[config.mk]
export PLATFORM = ihp-sg13g2
export DESIGN_NAME = uart_tx_scheduler
export DESIGN_NICKNAME = d
export VERILOG_FILES = /design/src/rtl/uart_tx_scheduler.sv
export SDC_FILE = /design/constraint.sdc
export NUM_CORES = 1
export LEC_CHECK = 0
export BUFFER_PORTS_ARGS = -buffer_cell sg13g2_buf_2
export CAP_MARGIN = 20
export CELL_PAD_IN_SITES_DETAIL_PLACEMENT = 1
export CELL_PAD_IN_SITES_GLOBAL_PLACEMENT = 1
export CORE_MARGIN = 30
export CORE_UTILIZATION = 38
export DETAILED_ROUTE_END_ITERATION = 10
export GPL_ROUTABILITY_DRIVEN = 1
export PLACE_DENSITY = 0.85
export SYNTH_ARGS = -nofsm -noshare
export SYNTH_HDL_FRONTEND = slang
export SYNTH_SLANG_ARGS = --single-unit
[constraint.sdc]
create_clock -name clk -period 2.82 [get_ports clk]
set_clock_uncertainty 0.1 [all_clocks]
set_input_delay 0.141 -clock clk [delete_from_list [all_inputs] [get_ports clk]]
set_output_delay 0.141 -clock clk [all_outputs]
set_load 0.02 [all_outputs]
[src/rtl/uart_tx_scheduler.sv]
// uart_tx_scheduler
// Round-robin scheduler that multiplexes NUM_REQ byte streams onto a single
// UART transmitter input. A grant is locked for one packet (until req_last or
// BURST_MAX bytes) and GAP_CYCLES idle cycles follow every accepted byte.
// tx_valid/tx_data are a combinational passthrough of the granted requester,
// so tx_ready never feeds tx_valid.

module uart_tx_scheduler #(
  parameter int NUM_REQ    = 3,
  parameter int DATA_WIDTH = 8,
  parameter int BURST_MAX  = 4,
  parameter int GAP_CYCLES = 2
) (
  input  logic                            clk,
  input  logic                            reset,
  input  logic                            enable,
  input  logic [NUM_REQ-1:0]              req_valid,
  input  logic [NUM_REQ-1:0]              req_last,
  input  logic [NUM_REQ*DATA_WIDTH-1:0]   req_data,
  output logic [NUM_REQ-1:0]              req_ready,
  output logic                            tx_valid,
  output logic [DATA_WIDTH-1:0]           tx_data,
  input  logic                            tx_ready,
  output logic                            grant_active,
  output logic [$clog2(NUM_REQ)-1:0]      grant_id
);

  localparam int GID_W = $clog2(NUM_REQ);
  localparam int BC_W  = $clog2(BURST_MAX + 1);
  localparam int GC_W  = (GAP_CYCLES > 0) ? $clog2(GAP_CYCLES + 1) : 1;

  localparam logic [GID_W-1:0] GID_MAX   = GID_W'(NUM_REQ - 1);
  localparam logic [BC_W-1:0]  BURST_TOP = BC_W'(BURST_MAX);
  localparam logic [GC_W-1:0]  GAP_LOAD  = (GAP_CYCLES > 0) ? GC_W'(GAP_CYCLES - 1) : {GC_W{1'b0}};

  typedef enum logic [1:0] {
    ST_ARB  = 2'd0,
    ST_SEND = 2'd1,
    ST_GAP  = 2'd2
  } state_t;

  state_t                 state_q, state_d;
  logic [GID_W-1:0]       rr_ptr_q, rr_ptr_d;
  logic [GID_W-1:0]       grant_id_q, grant_id_d;
  logic                   grant_active_q, grant_active_d;
  logic [BC_W-1:0]        burst_cnt_q, burst_cnt_d;
  logic [GC_W-1:0]        gap_cnt_q, gap_cnt_d;
  logic                   done_q, done_d;

  logic                   arb_hit_s;
  logic [GID_W-1:0]       arb_id_s;
  logic [GID_W-1:0]       arb_cand_s;
  logic                   xfer_s;
  logic                   done_now_s;
  logic [GID_W-1:0]       rel_ptr_s;
  logic [DATA_WIDTH-1:0]  data_sel_s;

  // Byte of the granted requester and the packet-end / pointer-advance terms.
  assign data_sel_s = req_data[grant_id_q*DATA_WIDTH +: DATA_WIDTH];
  assign xfer_s     = (state_q == ST_SEND) && req_valid[grant_id_q] && tx_ready;
  assign done_now_s = req_last[grant_id_q] || ((burst_cnt_q + BC_W'(1)) == BURST_TOP);
  assign rel_ptr_s  = (grant_id_q == GID_MAX) ? {GID_W{1'b0}} : (grant_id_q + GID_W'(1));

  assign grant_active = grant_active_q;
  assign grant_id     = grant_id_q;

  // Round-robin search: first valid requester at or above rr_ptr, wrapping.
  always_comb begin
    arb_hit_s  = 1'b0;
    arb_id_s   = {GID_W{1'b0}};
    arb_cand_s = {GID_W{1'b0}};
    for (int k = 0; k < NUM_REQ; k++) begin
      arb_cand_s = GID_W'((int'(rr_ptr_q) + k) % NUM_REQ);
      if (!arb_hit_s && req_valid[arb_cand_s]) begin
        arb_hit_s = 1'b1;
        arb_id_s  = arb_cand_s;
      end else begin
        arb_hit_s = arb_hit_s;
      end
    end
  end

  // State register and all scheduler flops.
  always_ff @(posedge clk or posedge reset) begin
    if (reset) begin
      state_q        <= ST_ARB;
      rr_ptr_q       <= {GID_W{1'b0}};
      grant_id_q     <= {GID_W{1'b0}};
      grant_active_q <= 1'b0;
      burst_cnt_q    <= {BC_W{1'b0}};
      gap_cnt_q      <= {GC_W{1'b0}};
      done_q         <= 1'b0;
    end else begin
      state_q        <= state_d;
      rr_ptr_q       <= rr_ptr_d;
      grant_id_q     <= grant_id_d;
      grant_active_q <= grant_active_d;
      burst_cnt_q    <= burst_cnt_d;
      gap_cnt_q      <= gap_cnt_d;
      done_q         <= done_d;
    end
  end

  // Next-state logic: grant in ARB, count bytes in SEND, pace bytes in GAP.
  always_comb begin
    state_d        = state_q;
    rr_ptr_d       = rr_ptr_q;
    grant_id_d     = grant_id_q;
    grant_active_d = grant_active_q;
    burst_cnt_d    = burst_cnt_q;
    gap_cnt_d      = gap_cnt_q;
    done_d         = done_q;
    case (state_q)
      ST_ARB: begin
        if (enable && arb_hit_s) begin
          state_d        = ST_SEND;
          grant_id_d     = arb_id_s;
          grant_active_d = 1'b1;
          burst_cnt_d    = {BC_W{1'b0}};
        end else begin
          grant_active_d = 1'b0;
        end
      end
      ST_SEND: begin
        if (xfer_s) begin
          burst_cnt_d = burst_cnt_q + BC_W'(1);
          done_d      = done_now_s;
          if (GAP_CYCLES > 0) begin
            state_d   = ST_GAP;
            gap_cnt_d = GAP_LOAD;
          end else if (done_now_s) begin
            state_d        = ST_ARB;
            grant_active_d = 1'b0;
            rr_ptr_d       = rel_ptr_s;
          end else begin
            state_d = ST_SEND;
          end
        end else begin
          // Granted requester may stall indefinitely; the grant is held.
          state_d = ST_SEND;
        end
      end
      ST_GAP: begin
        if (gap_cnt_q == {GC_W{1'b0}}) begin
          if (done_q) begin
            state_d        = ST_ARB;
            grant_active_d = 1'b0;
            rr_ptr_d       = rel_ptr_s;
          end else begin
            state_d = ST_SEND;
          end
        end else begin
          gap_cnt_d = gap_cnt_q - GC_W'(1);
        end
      end
      default: begin
        state_d        = ST_ARB;
        grant_active_d = 1'b0;
      end
    endcase
  end

  // Output decode: only SEND exposes the granted requester to the UART.
  always_comb begin
    tx_valid  = 1'b0;
    tx_data   = {DATA_WIDTH{1'b0}};
    req_ready = {NUM_REQ{1'b0}};
    if (state_q == ST_SEND) begin
      tx_valid = req_valid[grant_id_q];
      tx_data  = data_sel_s;
      for (int k = 0; k < NUM_REQ; k++) begin
        req_ready[k] = tx_ready && (grant_id_q == GID_W'(k));
      end
    end else begin
      tx_valid = 1'b0;
    end
  end

endmodule

==> impl_metrics.prom, run 1 <==
# TYPE chip_impl_metric gauge
chip_impl_info{name="run_status",value="finished clean"} 1
chip_impl_metric{name="post_cts_hold_buffer_count",unit=""} 0
chip_impl_metric{name="layout_cell_share_with_drive_strength_beyond_1",unit=""} 0.308
chip_impl_metric{name="drv_fanout",unit=""} 0
chip_impl_metric{name="ant_nets",unit=""} 0
chip_impl_info{name="root_buffer",value="sg13g2_buf_2"} 1
chip_impl_metric{name="setup_viol",unit=""} 0
chip_impl_metric{name="grt_usage",unit=""} 0.0447
chip_impl_metric{name="nWellTaps",unit=""} 0
chip_impl_metric{name="gp_congestion",unit=""} 0.575
chip_impl_metric{name="timing.critical_path.slowest_cell_delay",unit="ns"} 0.26
chip_impl_metric{name="core_region_area",unit="sq mm"} 0.00426
chip_impl_metric{name="drv_cap",unit=""} 0
chip_impl_info{name="worst_setup_end_kind",value="output pin"} 1
chip_impl_metric{name="grt_first_pass_wirelength",unit="mm"} 7.80
chip_impl_metric{name="p_seq_frac",unit=""} 0.441
chip_impl_metric{name="grt-ovfl-total",unit=""} 0
chip_impl_info{name="synth.largest_area_cell",value="sg13g2_dfrbpq_1"} 1
chip_impl_metric{name="sw_frac_of_total",unit=""} 0.376
chip_impl_metric{name="post_drt_wl_per_cell",unit="um"} 31.3
chip_impl_metric{name="post_synthesis_register_bit_count",unit=""} 13
chip_impl_metric{name="initial_core_util",unit=""} 0.397
chip_impl_metric{name="report.final.slew_viol_count",unit=""} 0
chip_impl_info{name="synth-main-ff-cell",value="sg13g2_dfrbpq_1"} 1
chip_impl_metric{name="critical_path_required",unit="ns"} 2.58
chip_impl_metric{name="fin_cells",unit=""} 172
chip_impl_metric{name="dr_total_vias",unit=""} 1030
chip_impl_metric{name="highest_clock_rate",unit="MHz"} 722
chip_impl_metric{name="die_x",unit="um"} 127
chip_impl_metric{name="first_iteration_detailed_routing_drc_count",unit=""} 81
chip_impl_info{name="path_delay_family",value="buffers and inverters"} 1
chip_impl_metric{name="power.leakage",unit="nW"} 125
chip_impl_metric{name="finalSetupTns",unit="ns"} 0
chip_impl_metric{name="number_of_diodes",unit=""} 0
chip_impl_info{name="ys_top_cells_by_area",value="sg13g2_dfrbpq_1, sg13g2_mux2_1, sg13g2_a22oi_1"} 1
chip_impl_info{name="grt_setup_unrepaired",value="no"} 1
chip_impl_metric{name="worstSkewPairLatency",unit="ns"} 0.18
chip_impl_metric{name="placedInstanceArea",unit="sq mm"} 0.00214
chip_impl_metric{name="min_period_over_period",unit=""} 0.491
chip_impl_metric{name="final_net_count",unit=""} 207
chip_impl_metric{name="grt_max_degree",unit=""} 9
chip_impl_metric{name="post-route-cell-area",unit="sq mm"} 0.00217
chip_impl_metric{name="via_per_inst",unit=""} 5.99
chip_impl_metric{name="dieArea",unit="sq mm"} 0.0160
chip_impl_metric{name="synth_area_per_cell",unit="sq um"} 14.6
chip_impl_metric{name="cts_made_buffers",unit=""} 3
chip_impl_info{name="start_kind",value="flip-flop"} 1
chip_impl_metric{name="yosys_warnings",unit=""} 1
chip_impl_metric{name="worst_setup_hold_path_clk_slew",unit="ns"} 0.09
chip_impl_metric{name="post_cts_resized",unit=""} 0
chip_impl_metric{name="number_of_global_route_vias_before_repair",unit=""} 1097
chip_impl_metric{name="worst_ep_arrival_time",unit="ns"} 1.14
chip_impl_metric{name="layout-area-overhead-vs-synth",unit="%"} 28.4
chip_impl_metric{name="top_fanout_value_on_the_critical_path",unit=""} 8
chip_impl_metric{name="worstMarginPinSlew",unit="ns"} 0.263
chip_impl_info{name="crit_path_cell_trace",value="nor2b_2, buf_1, a22oi_1, nor2_1, buf_2"} 1
chip_impl_metric{name="maximum_clock_insertion_buffer_count",unit=""} 2
chip_impl_metric{name="cp_num_buf_inv",unit=""} 2
chip_impl_metric{name="cts.sinks",unit=""} 13
chip_impl_metric{name="io_pins",unit=""} 49
chip_impl_info{name="yosys.cell_count.top_type",value="sg13g2_nor2_1"} 1
chip_impl_metric{name="yosysSeqAreaShare",unit=""} 0.377
chip_impl_metric{name="power.ir.vdd_worst",unit="V"} 0.00302
chip_impl_info{name="post_synth_most_frequent_cells",value="sg13g2_nor2_1, sg13g2_mux2_1, sg13g2_dfrbpq_1"} 1
chip_impl_metric{name="cts_max_level",unit=""} 1
chip_impl_metric{name="syn_std_cell_area",unit="sq mm"} 0.00169
chip_impl_metric{name="synthDominantCellAreaShare",unit=""} 0.377
chip_impl_metric{name="drc",unit=""} 0
chip_impl_metric{name="antenna_violations_before_repair",unit=""} 0
chip_impl_metric{name="hold_violations",unit=""} 0
chip_impl_metric{name="gate_count_after_technology_mapping",unit=""} 116
chip_impl_metric{name="power_density_relative_to_cell_area",unit="mW/mm^2"} 406
chip_impl_info{name="worst-setup-path-type",value="flip-flop to output pin"} 1
chip_impl_metric{name="rows",unit=""} 17
chip_impl_metric{name="combinationalPowerShare",unit=""} 0.487
chip_impl_metric{name="slew-limit-headroom",unit=""} 0.895
chip_impl_metric{name="total_switching_power",unit="W"} 0.000331
chip_impl_info{name="tritoncts",value="built"} 1
chip_impl_metric{name="first_pass_iters",unit=""} 4
chip_impl_metric{name="cts_setup_buffers",unit=""} 0
chip_impl_metric{name="netlist-cell-type-count",unit=""} 22
chip_impl_metric{name="placed_cells_incl_taps",unit=""} 168
chip_impl_info{name="cp_slowest_cell",value="sg13g2_dfrbpq_1"} 1
chip_impl_metric{name="fin_total_pwr",unit="W"} 0.000881
chip_impl_metric{name="intPower",unit="W"} 0.000549
chip_impl_metric{name="placement.io_buffers",unit=""} 48
chip_impl_metric{name="postRouteWirelength",unit="mm"} 5.38
chip_impl_metric{name="r2r_setup_slack",unit="ns"} 1.54
chip_impl_metric{name="dpl.hpwl",unit="mm"} 4.66
chip_impl_metric{name="synthesis.nets",unit=""} 150
chip_impl_metric{name="power_frac_clock",unit=""} 0.072
chip_impl_info{name="hold_path.class",value="input pin to flip-flop"} 1
chip_impl_metric{name="final_period_minus_worst_setup_slack",unit="ns"} 1.39
chip_impl_metric{name="floorplan.die.height",unit="um"} 127
-- cells in the final DEF, fill, tap and decap left out, drive strengths merged --
cell    count
inv        11
nand2       7
xnor2       1
and2        3
o21ai       9
a21oi       4
nor2b       5
a221oi      1
buf        58
mux2       15
nor2       17
nand4       1
nand3       2
a22oi      12
dfrbpq     13
nand2b      6
and3        1
nor3        6
-- final cells by class --
type	instances	area, sq um
fillers	321	2090
multi-input cells	90	958
flip-flops and latches	13	637
repair buffers	55	486
inverters	10	54.4
clock buffers	3	27.2
clock inverters	1	5.44
-- power groups by stage --
| stage | Clock, W | Combinational, W | Sequential (W) |
|---|---|---|---|
| floorplan | 0 | 0.000277 | 0.000389 |
| global placement | 0 | 0.000416 | 0.000388 |
| detailed placement | 0 | 0.000430 | 0.000394 |
| CTS | 0.0000651 | 0.000434 | 0.000388 |
| global route | 0.0000707 | 0.000470 | 0.000394 |
| finish | 0.0000633 | 0.000429 | 0.000389 |
-- metrics by stage --
| stage | hold WS, ns | worst slack, ns | util |
|---|---|---|---|
| 6_report | 0.0619 | 1.43 | 0.509 |
| 5_1_grt | 0.0682 | 1.35 | 0.509 |
| 3_3_place_gp | 0.189 | 1.61 | 0.502 |
| 2_1_floorplan | 0.142 | 1.71 | - |
| 4_1_cts | 0.0535 | 1.43 | 0.509 |
| 3_5_place_dp | 0.194 | 1.56 | 0.502 |
-- routing by layer --
| layer | wire length [um] | track usage | share of wire | up-vias |
|---|---|---|---|---|
| Metal2 | 2700 | 0.110 | 0.50 | 490 |
| Metal4 | 59 | 0 | 0.011 | 0 |
| Metal1 | - | - | - | 529 |
| Metal3 | 2620 | 0.0733 | 0.49 | 11 |
| Metal5 | 0 | 0 | 0 | - |
-- registers in the layout, indices dropped and copies added (netlist names) --
register,count
burst_cnt_q,3
done_q,1
gap_cnt_q,2
grant_active,1
grant_id,2
rr_ptr_q,2
state_q,2
-- worst register-to-register path, stage by stage (launching register included) --
cell	delay, ns
sg13g2_dfrbpq_1	0.25
sg13g2_buf_1	0.14
sg13g2_mux2_1	0.19
sg13g2_a22oi_1	0.16
sg13g2_nand2b_1	0.15
sg13g2_mux2_1	0.18
-- final timing paths --
kind | start | endpoint | cells past startpoint
worst max-delay path | grant_id[1] | tx_data[2] | 5
worst min-delay path | req_valid[1] | grant_id[0] | 3
worst max register to register | grant_id[0] | burst_cnt_q[0] | 5
worst min register to register | grant_active | grant_active | 2
max in group asynchronous | reset | burst_cnt_q[2] | 3
min in group asynchronous | reset | grant_active | 2
-- kinds of logic after synthesis --
kind of cell / Yosys count / share of synthesized area
and+or+nand+nor: 48 / 0.242
xor gates and xnor gates: 1 / 0.00860
AOI/OAI and AO/OA: 26 / 0.156
buffers and inverters: 13 / 0.0559
muxes: 15 / 0.161
DFF: 13 / 0.377
No activity file was read; power rests on OpenSTA's default activity.
==> run 2: changes to the inputs <==
Settings changed: CORE_UTILIZATION 38 to 35, PLACE_DENSITY 0.85 to 0.79.
Clock period 2.82 ns to 1.4 ns, I/O delays scaled along.
==> run 2 against run 1 <==
Power grew 100%. Critical path depth is the same. Setup slack lost 1.3 ns. Design area grew 1.0%. Flip-flop and latch count is the same. Combinational power grew 100%. Sequential power grew 100%. Sequential share of layout area shrank 0.29 points. Register-to-register slack lost 1.3 ns. Critical path type unchanged. Critical endpoint is now tx_data[6]. Largest power group unchanged. Highest routed layer unchanged.
==> impl_metrics.prom, run 2 (same netlist as run 1, synthesis figures left out) <==
# TYPE chip_impl_metric gauge
chip_impl_info{name="run_status",value="finished clean"} 1
chip_impl_metric{name="cts_setup_buffers",unit=""} 0
chip_impl_metric{name="grt-ovfl-total",unit=""} 0
chip_impl_metric{name="setup_viol",unit=""} 0
chip_impl_metric{name="hold_violations",unit=""} 0
chip_impl_metric{name="hold-path-cell-count",unit=""} 3
chip_impl_metric{name="placed_cells_incl_taps",unit=""} 168
chip_impl_metric{name="drv_cap",unit=""} 0
chip_impl_metric{name="power_density_relative_to_cell_area",unit="mW/mm^2"} 811
chip_impl_info{name="layout_commonest_cell",value="sg13g2_buf_2"} 1
chip_impl_metric{name="timing.critical_path.slowest_cell_delay",unit="ns"} 0.24
chip_impl_info{name="most-common-layout-cells",value="sg13g2_buf_2, sg13g2_nor2_1, sg13g2_mux2_1, sg13g2_dfrbpq_1, sg13g2_a22oi_1"} 1
chip_impl_metric{name="final_util",unit=""} 0.466
chip_impl_info{name="worst-setup-path-type",value="flip-flop to output pin"} 1
chip_impl_info{name="hold_path.class",value="input pin to flip-flop"} 1
chip_impl_metric{name="final_period_minus_worst_setup_slack",unit="ns"} 1.28
chip_impl_metric{name="cts_made_buffers",unit=""} 3
chip_impl_info{name="grt_setup_unrepaired",value="no"} 1
chip_impl_metric{name="critical_path_cell_count",unit=""} 5
chip_impl_metric{name="fin_cells",unit=""} 173
chip_impl_info{name="worst_setup_end_kind",value="output pin"} 1
chip_impl_info{name="path_delay_family",value="buffers and inverters"} 1
chip_impl_info{name="hold-path-endpoint",value="grant_id[1]"} 1
chip_impl_metric{name="min_period_over_period",unit=""} 0.916
chip_impl_metric{name="worst-r2r-cell-count",unit=""} 4
chip_impl_metric{name="finalSetupTns",unit="ns"} 0
chip_impl_metric{name="drv_fanout",unit=""} 0
chip_impl_metric{name="initial_core_util",unit=""} 0.359
chip_impl_metric{name="nWellTaps",unit=""} 0
chip_impl_metric{name="largest_reg_flops",unit=""} 3
chip_impl_info{name="worst_r2r_startpoint",value="grant_id[0]"} 1
chip_impl_metric{name="io_pins",unit=""} 49
chip_impl_info{name="min_from",value="req_valid[2]"} 1
chip_impl_metric{name="r2r_setup_slack",unit="ns"} 0.23
chip_impl_metric{name="grt_usage",unit=""} 0.0415
chip_impl_metric{name="antenna_violations_before_repair",unit=""} 0
chip_impl_metric{name="layout_cell_share_with_drive_strength_beyond_1",unit=""} 0.318
chip_impl_metric{name="first_iteration_detailed_routing_drc_count",unit=""} 28
chip_impl_metric{name="critical_path_required",unit="ns"} 1.23
chip_impl_metric{name="cts_max_level",unit=""} 1
chip_impl_metric{name="worstMarginPinSlew",unit="ns"} 0.277
chip_impl_metric{name="maximum_clock_insertion_buffer_count",unit=""} 2
chip_impl_metric{name="rows",unit=""} 18
chip_impl_metric{name="ant_nets",unit=""} 0
chip_impl_metric{name="die_x",unit="um"} 129
chip_impl_metric{name="number_of_diodes",unit=""} 0
chip_impl_metric{name="first_pass_iters",unit=""} 4
chip_impl_metric{name="slew-limit-headroom",unit=""} 0.890
chip_impl_metric{name="dieArea",unit="sq mm"} 0.0168
chip_impl_metric{name="placement.io_buffers",unit=""} 48
chip_impl_metric{name="core_region_area",unit="sq mm"} 0.00470
chip_impl_info{name="cp_slowest_cell",value="sg13g2_dfrbpq_1"} 1
chip_impl_metric{name="floorplan.die.height",unit="um"} 129
chip_impl_metric{name="report.final.slew_viol_count",unit=""} 0
chip_impl_metric{name="cts.sinks",unit=""} 13
chip_impl_metric{name="via_per_inst",unit=""} 5.91
chip_impl_metric{name="layout.filler_cells",unit=""} 362
chip_impl_metric{name="grt_first_pass_wirelength",unit="mm"} 7.41
chip_impl_metric{name="drc",unit=""} 0
chip_impl_metric{name="grt_max_degree",unit=""} 9
chip_impl_metric{name="gp_congestion",unit=""} 0.591
chip_impl_metric{name="hold_ws",unit="ns"} 0.0118
chip_impl_metric{name="worstSkewPairLatency",unit="ns"} 0.17
chip_impl_metric{name="power.leakage",unit="nW"} 147
chip_impl_info{name="start_kind",value="flip-flop"} 1
chip_impl_info{name="crit_path_cell_trace",value="nor2b_2, buf_1, a22oi_1, nor2_1, buf_2"} 1
chip_impl_metric{name="final_net_count",unit=""} 208
chip_impl_metric{name="worst_ep_arrival_time",unit="ns"} 1.11
chip_impl_metric{name="postRouteWirelength",unit="mm"} 5.29
chip_impl_metric{name="top_fanout_value_on_the_critical_path",unit=""} 8
chip_impl_metric{name="dpl.hpwl",unit="mm"} 4.59
chip_impl_info{name="largest_register",value="burst_cnt_q"} 1
chip_impl_metric{name="worst_setup_hold_path_clk_slew",unit="ns"} 0.08
chip_impl_metric{name="cp_num_buf_inv",unit=""} 2
chip_impl_info{name="tritoncts",value="built"} 1
chip_impl_metric{name="post_drt_wl_per_cell",unit="um"} 30.5
chip_impl_metric{name="fin_total_pwr",unit="W"} 0.00178
chip_impl_info{name="reg2reg_to",value="burst_cnt_q[0]"} 1
chip_impl_metric{name="dr_total_vias",unit=""} 1023
chip_impl_metric{name="layout-area-overhead-vs-synth",unit="%"} 29.6
chip_impl_metric{name="power.ir.vdd_worst",unit="V"} 0.00529
chip_impl_metric{name="number_of_global_route_vias_before_repair",unit=""} 1042
chip_impl_info{name="root_buffer",value="sg13g2_buf_2"} 1
chip_impl_metric{name="highest_clock_rate",unit="MHz"} 780
run 2: cell count changes in the layout (fill, tap and decap cells not counted), sizes merged:
cell and delta:
dlygate4sd3 +1
run 2: layout make-up:
cell class	instances	area (sq um)	area share
Sequential cell	13	637	0.291
Multi-Input combinational cell	90	962	0.439
Inverter	10	54.4	0.0249
Timing Repair Buffer	56	504	0.230
Clock buffer	3	27.2	0.0124
Clock inverter	1	5.44	0.00249
run 2: how the worst max path moves through the flow:
stage / start / to / slack, ns
finish: grant_id[1] / tx_data[6] / 0.12
floorplan: grant_id[0] / burst_cnt_q[0] / 0.29
detailed placement: grant_id[0] / burst_cnt_q[0] / 0.25
global placement: grant_id[0] / burst_cnt_q[0] / 0.29
global route: grant_id[1] / tx_data[4] / 0.04
CTS: state_q[0] / req_ready[2] / 0.07
run 2: worst min-delay path, delay by kind of cell:
kind / cells / cell delay [ns]
compound gates: 1 / 0.07
simple gates: 1 / 0.04
buf+inv: 1 / 0.08
run 2: stage by stage:
| step | instance area, sq um | worst slack, ns |
|---|---|---|
| 2_1_floorplan | 1690 | 0.290 |
| 3_3_place_gp | 2140 | 0.295 |
| 3_5_place_dp | 2140 | 0.254 |
| 4_1_cts | 2180 | 0.0741 |
| 5_1_grt | 2190 | 0.0406 |
| 6_report | 2190 | 0.118 |
run 2: where the power goes:
part,switching (W),internal (W)
registers,0.0000892,0.000691
clock network,0.0000760,0.0000453
logic,0.000494,0.000379
run 2: timing repair:
item | CTS | global route
resized for setup | 0 | 2
hold endpoints to repair | 1 | 0
hold buffers | 1 | 0
endpoints found under the setup margin | 0 | 3
run 2: per-layer routing:
layer / wire, um / GRT usage / vias to the layer above
Metal5: 0 / 0 / -
Metal1: - / - / 531
Metal4: 55 / 0 / 0
Metal3: 2580 / 0.0679 / 12
Metal2: 2650 / 0.102 / 480
==> run 3: changes to the inputs <==
Settings changed: ABC_AREA set to 1, PLACE_DENSITY 0.79 to 0.8.
==> run 3 against run 2 <==
Clock power up 35%. Combinational power up 21%. Synthesized area up 2.7%. Sequential power up 4.2%. Via count up 10%. Register-to-register slack better by 0.06 ns. Design area up 1.5%. Critical path depth unchanged. Die area up 1.4%. Synthesized cell count up 22%. Critical endpoint is now tx_data[5]. Largest cell class unchanged.
==> impl_metrics.prom, run 3 <==
# TYPE chip_impl_metric gauge
chip_impl_metric{name="ant_nets",unit=""} 0
chip_impl_metric{name="postRouteWirelength",unit="mm"} 5.48
chip_impl_metric{name="syn_std_cell_area",unit="sq mm"} 0.00173
chip_impl_metric{name="post_cts_hold_buffer_count",unit=""} 0
chip_impl_metric{name="top_fanout_value_on_the_critical_path",unit=""} 8
chip_impl_metric{name="p_seq_frac",unit=""} 0.400
chip_impl_metric{name="slew-limit-headroom",unit=""} 0.907
chip_impl_metric{name="layout-area-overhead-vs-synth",unit="%"} 28.1
chip_impl_metric{name="number_of_diodes",unit=""} 0
chip_impl_info{name="synth-main-ff-cell",value="sg13g2_dfrbpq_1"} 1
chip_impl_metric{name="synthDominantCellAreaShare",unit=""} 0.367
chip_impl_metric{name="power_density_relative_to_cell_area",unit="mW/mm^2"} 915
chip_impl_metric{name="netlist-cell-type-count",unit=""} 21
chip_impl_metric{name="synthesis.nets",unit=""} 176
chip_impl_metric{name="sw_frac_of_total",unit=""} 0.415
chip_impl_metric{name="dpl.hpwl",unit="mm"} 4.84
chip_impl_metric{name="grt-ovfl-total",unit=""} 0
chip_impl_info{name="layout_commonest_cell",value="sg13g2_buf_2"} 1
chip_impl_metric{name="r2r_setup_slack",unit="ns"} 0.29
chip_impl_info{name="worst-setup-path-type",value="flip-flop to output pin"} 1
chip_impl_info{name="post_synth_most_frequent_cells",value="sg13g2_nand2_1, sg13g2_nor2_1, sg13g2_inv_1"} 1
chip_impl_metric{name="report.final.slew_viol_count",unit=""} 0
chip_impl_metric{name="final_net_count",unit=""} 230
chip_impl_metric{name="largest_reg_flops",unit=""} 3
chip_impl_metric{name="worstSkewPairLatency",unit="ns"} 0.18
chip_impl_metric{name="grt_max_degree",unit=""} 9
chip_impl_metric{name="power.ir.vdd_worst",unit="V"} 0.0154
chip_impl_metric{name="power.leakage",unit="nW"} 147
chip_impl_info{name="ys_top_cells_by_area",value="sg13g2_dfrbpq_1, sg13g2_nand2_1, sg13g2_nor2_1"} 1
chip_impl_metric{name="highest_clock_rate",unit="MHz"} 761
chip_impl_info{name="grt_setup_unrepaired",value="no"} 1
chip_impl_info{name="crit_start",value="grant_id[1]"} 1
chip_impl_metric{name="layout.filler_cells",unit=""} 375
chip_impl_metric{name="synth_compound_gate_area_share",unit=""} 0.155
chip_impl_metric{name="cts_made_buffers",unit=""} 3
chip_impl_metric{name="drv_fanout",unit=""} 0
chip_impl_metric{name="finalSetupTns",unit="ns"} 0
chip_impl_metric{name="hold_violations",unit=""} 0
chip_impl_metric{name="floorplan.die.height",unit="um"} 130
chip_impl_metric{name="cts.sinks",unit=""} 13
chip_impl_metric{name="dr_total_vias",unit=""} 1127
chip_impl_metric{name="maximum_clock_insertion_buffer_count",unit=""} 2
chip_impl_metric{name="worst-r2r-cell-count",unit=""} 5
chip_impl_metric{name="setup_viol",unit=""} 0
chip_impl_metric{name="die_x",unit="um"} 130
chip_impl_metric{name="final_util",unit=""} 0.466
chip_impl_metric{name="post_drt_wl_per_cell",unit="um"} 28.1
chip_impl_metric{name="placement.io_buffers",unit=""} 48
chip_impl_metric{name="first_pass_iters",unit=""} 4
chip_impl_info{name="run_status",value="finished clean"} 1
chip_impl_info{name="start_kind",value="flip-flop"} 1
chip_impl_metric{name="post_synth_xor_area_fraction",unit=""} 0.00837
chip_impl_info{name="largest_register",value="burst_cnt_q"} 1
chip_impl_metric{name="grt_first_pass_wirelength",unit="mm"} 8.16
chip_impl_info{name="root_buffer",value="sg13g2_buf_4"} 1
chip_impl_metric{name="io_pins",unit=""} 49
chip_impl_info{name="reg2reg_to",value="done_q"} 1
chip_impl_metric{name="intPower",unit="W"} 0.00119
chip_impl_metric{name="yosysSeqAreaShare",unit=""} 0.367
chip_impl_info{name="worst_setup_end_kind",value="output pin"} 1
chip_impl_info{name="largest_family_of_logic_cells_by_synthesized_area",value="simple AND/OR/NAND/NOR gates"} 1
chip_impl_metric{name="worst_ep_arrival_time",unit="ns"} 1.14
chip_impl_metric{name="drc",unit=""} 0
chip_impl_metric{name="post_synthesis_register_bit_count",unit=""} 13
chip_impl_info{name="critical_path_end",value="tx_data[5]"} 1
chip_impl_metric{name="first_iteration_detailed_routing_drc_count",unit=""} 66
chip_impl_metric{name="power_frac_clock",unit=""} 0.080
chip_impl_metric{name="grt_usage",unit=""} 0.0425
chip_impl_metric{name="min_period_over_period",unit=""} 0.939
chip_impl_metric{name="gate_count_after_technology_mapping",unit=""} 142
chip_impl_metric{name="initial_core_util",unit=""} 0.364
chip_impl_metric{name="total_switching_power",unit="W"} 0.000844
chip_impl_info{name="hold_path.class",value="input pin to flip-flop"} 1
chip_impl_metric{name="rows",unit=""} 18
chip_impl_metric{name="layout_cell_share_with_drive_strength_beyond_1",unit=""} 0.323
chip_impl_metric{name="synth_area_per_cell",unit="sq um"} 12.2
chip_impl_metric{name="final_period_minus_worst_setup_slack",unit="ns"} 1.31
chip_impl_metric{name="dieArea",unit="sq mm"} 0.0170
chip_impl_metric{name="via_per_inst",unit=""} 5.78
chip_impl_metric{name="fin_total_pwr",unit="W"} 0.00203
chip_impl_metric{name="antenna_violations_before_repair",unit=""} 0
chip_impl_info{name="worst_r2r_startpoint",value="grant_id[1]"} 1
chip_impl_metric{name="synth_simple_gate_area_frac",unit=""} 0.383
chip_impl_metric{name="nWellTaps",unit=""} 0
chip_impl_info{name="synth.largest_area_cell",value="sg13g2_dfrbpq_1"} 1
chip_impl_metric{name="worst_setup_hold_path_clk_slew",unit="ns"} 0.05
chip_impl_metric{name="combinationalPowerShare",unit=""} 0.520
chip_impl_metric{name="cts_max_level",unit=""} 1
chip_impl_metric{name="worstMarginPinSlew",unit="ns"} 0.233
chip_impl_info{name="tritoncts",value="built"} 1
chip_impl_metric{name="muxShareOfSynthArea",unit=""} 0.0105
chip_impl_metric{name="core_region_area",unit="sq mm"} 0.00477
chip_impl_metric{name="drv_cap",unit=""} 0
chip_impl_info{name="yosys.cell_count.top_type",value="sg13g2_nand2_1"} 1
chip_impl_metric{name="number_of_global_route_vias_before_repair",unit=""} 1147
chip_impl_info{name="most-common-layout-cells",value="sg13g2_buf_2, sg13g2_nand2_1, sg13g2_nor2_1, sg13g2_inv_1, sg13g2_dfrbpq_1"} 1
chip_impl_metric{name="gp_congestion",unit=""} 0.498
chip_impl_metric{name="yosys_warnings",unit=""} 1
chip_impl_metric{name="critical_path_required",unit="ns"} 1.23
run 3: worst min-delay path by stage:
| stage | start | end | slack (ns) | depth (start not counted) |
|---|---|---|---|---|
| global route | req_last[1] | done_q | 0.11 | 4 |
| CTS | req_last[2] | done_q | 0.09 | 4 |
| global placement | gap_cnt_q[1] | gap_cnt_q[1] | 0.17 | 1 |
| detailed placement | gap_cnt_q[1] | gap_cnt_q[1] | 0.18 | 1 |
| floorplan | tx_ready | req_ready[0] | 0.15 | 2 |
| finish | req_last[1] | done_q | 0.1 | 4 |
run 3: through the flow:
stage | cells | area [sq um] | worst slack (ns) | hold slack (ns)
after global placement | 191 | 2170 | 0.346 | 0.170
after detailed placement | 191 | 2170 | 0.293 | 0.177
after floorplan | 142 | 1730 | 0.423 | 0.146
after CTS | 195 | 2220 | 0.0852 | 0.0946
final | 195 | 2220 | 0.0852 | 0.0958
after global routing | 195 | 2220 | 0.0227 | 0.109
run 3: cell type report:
class,instances,area (sq um),share of cell area
clock buffer,3,43.5,0.0196
clock inverter,1,5.44,0.00245
inverter,18,105,0.0473
multi-input combinational,108,965,0.434
sequential,13,637,0.287
timing repair buffer,52,466,0.210
run 3: logic make-up (layout without fill, tap and decap cells):
group           count (synthesis)  in the layout
buf+inv                        21             74
xor+xnor                        1              1
flops                          13             13
simple gates                   80             80
mux                             1              1
compound gates                 26             26
run 3: routing by layer:
layer	wire (um)	vias up	track usage
Metal2	3600	511	0.133
Metal3	1680	33	0.0473
Metal1	-	583	-
Metal5	0	-	0
Metal4	196	0	0
run 3: power by group through the flow:
stage / clock network [W] / logic [W] / registers (W)
floorplan: 0 / 0.000685 / 0.000816
global placement: 0 / 0.00101 / 0.000811
detailed placement: 0 / 0.00106 / 0.000819
CTS: 0.000166 / 0.00106 / 0.000813
global route: 0.000178 / 0.00117 / 0.000825
finish: 0.000163 / 0.00106 / 0.000813
run 3: timing repair:
item | in CTS | in global routing
setup endpoints to repair | 0 | 3
resized for setup | 0 | 1
setup buffers | 0 | 0
run 3: critical path, cell delays in order, from the launching register on:
cell and delay, ns:
sg13g2_dfrbpq_1 0.22, sg13g2_nor2_1 0.18, sg13g2_buf_1 0.22, sg13g2_a22oi_1 0.13, sg13g2_a21oi_1 0.09, sg13g2_buf_2 0.12
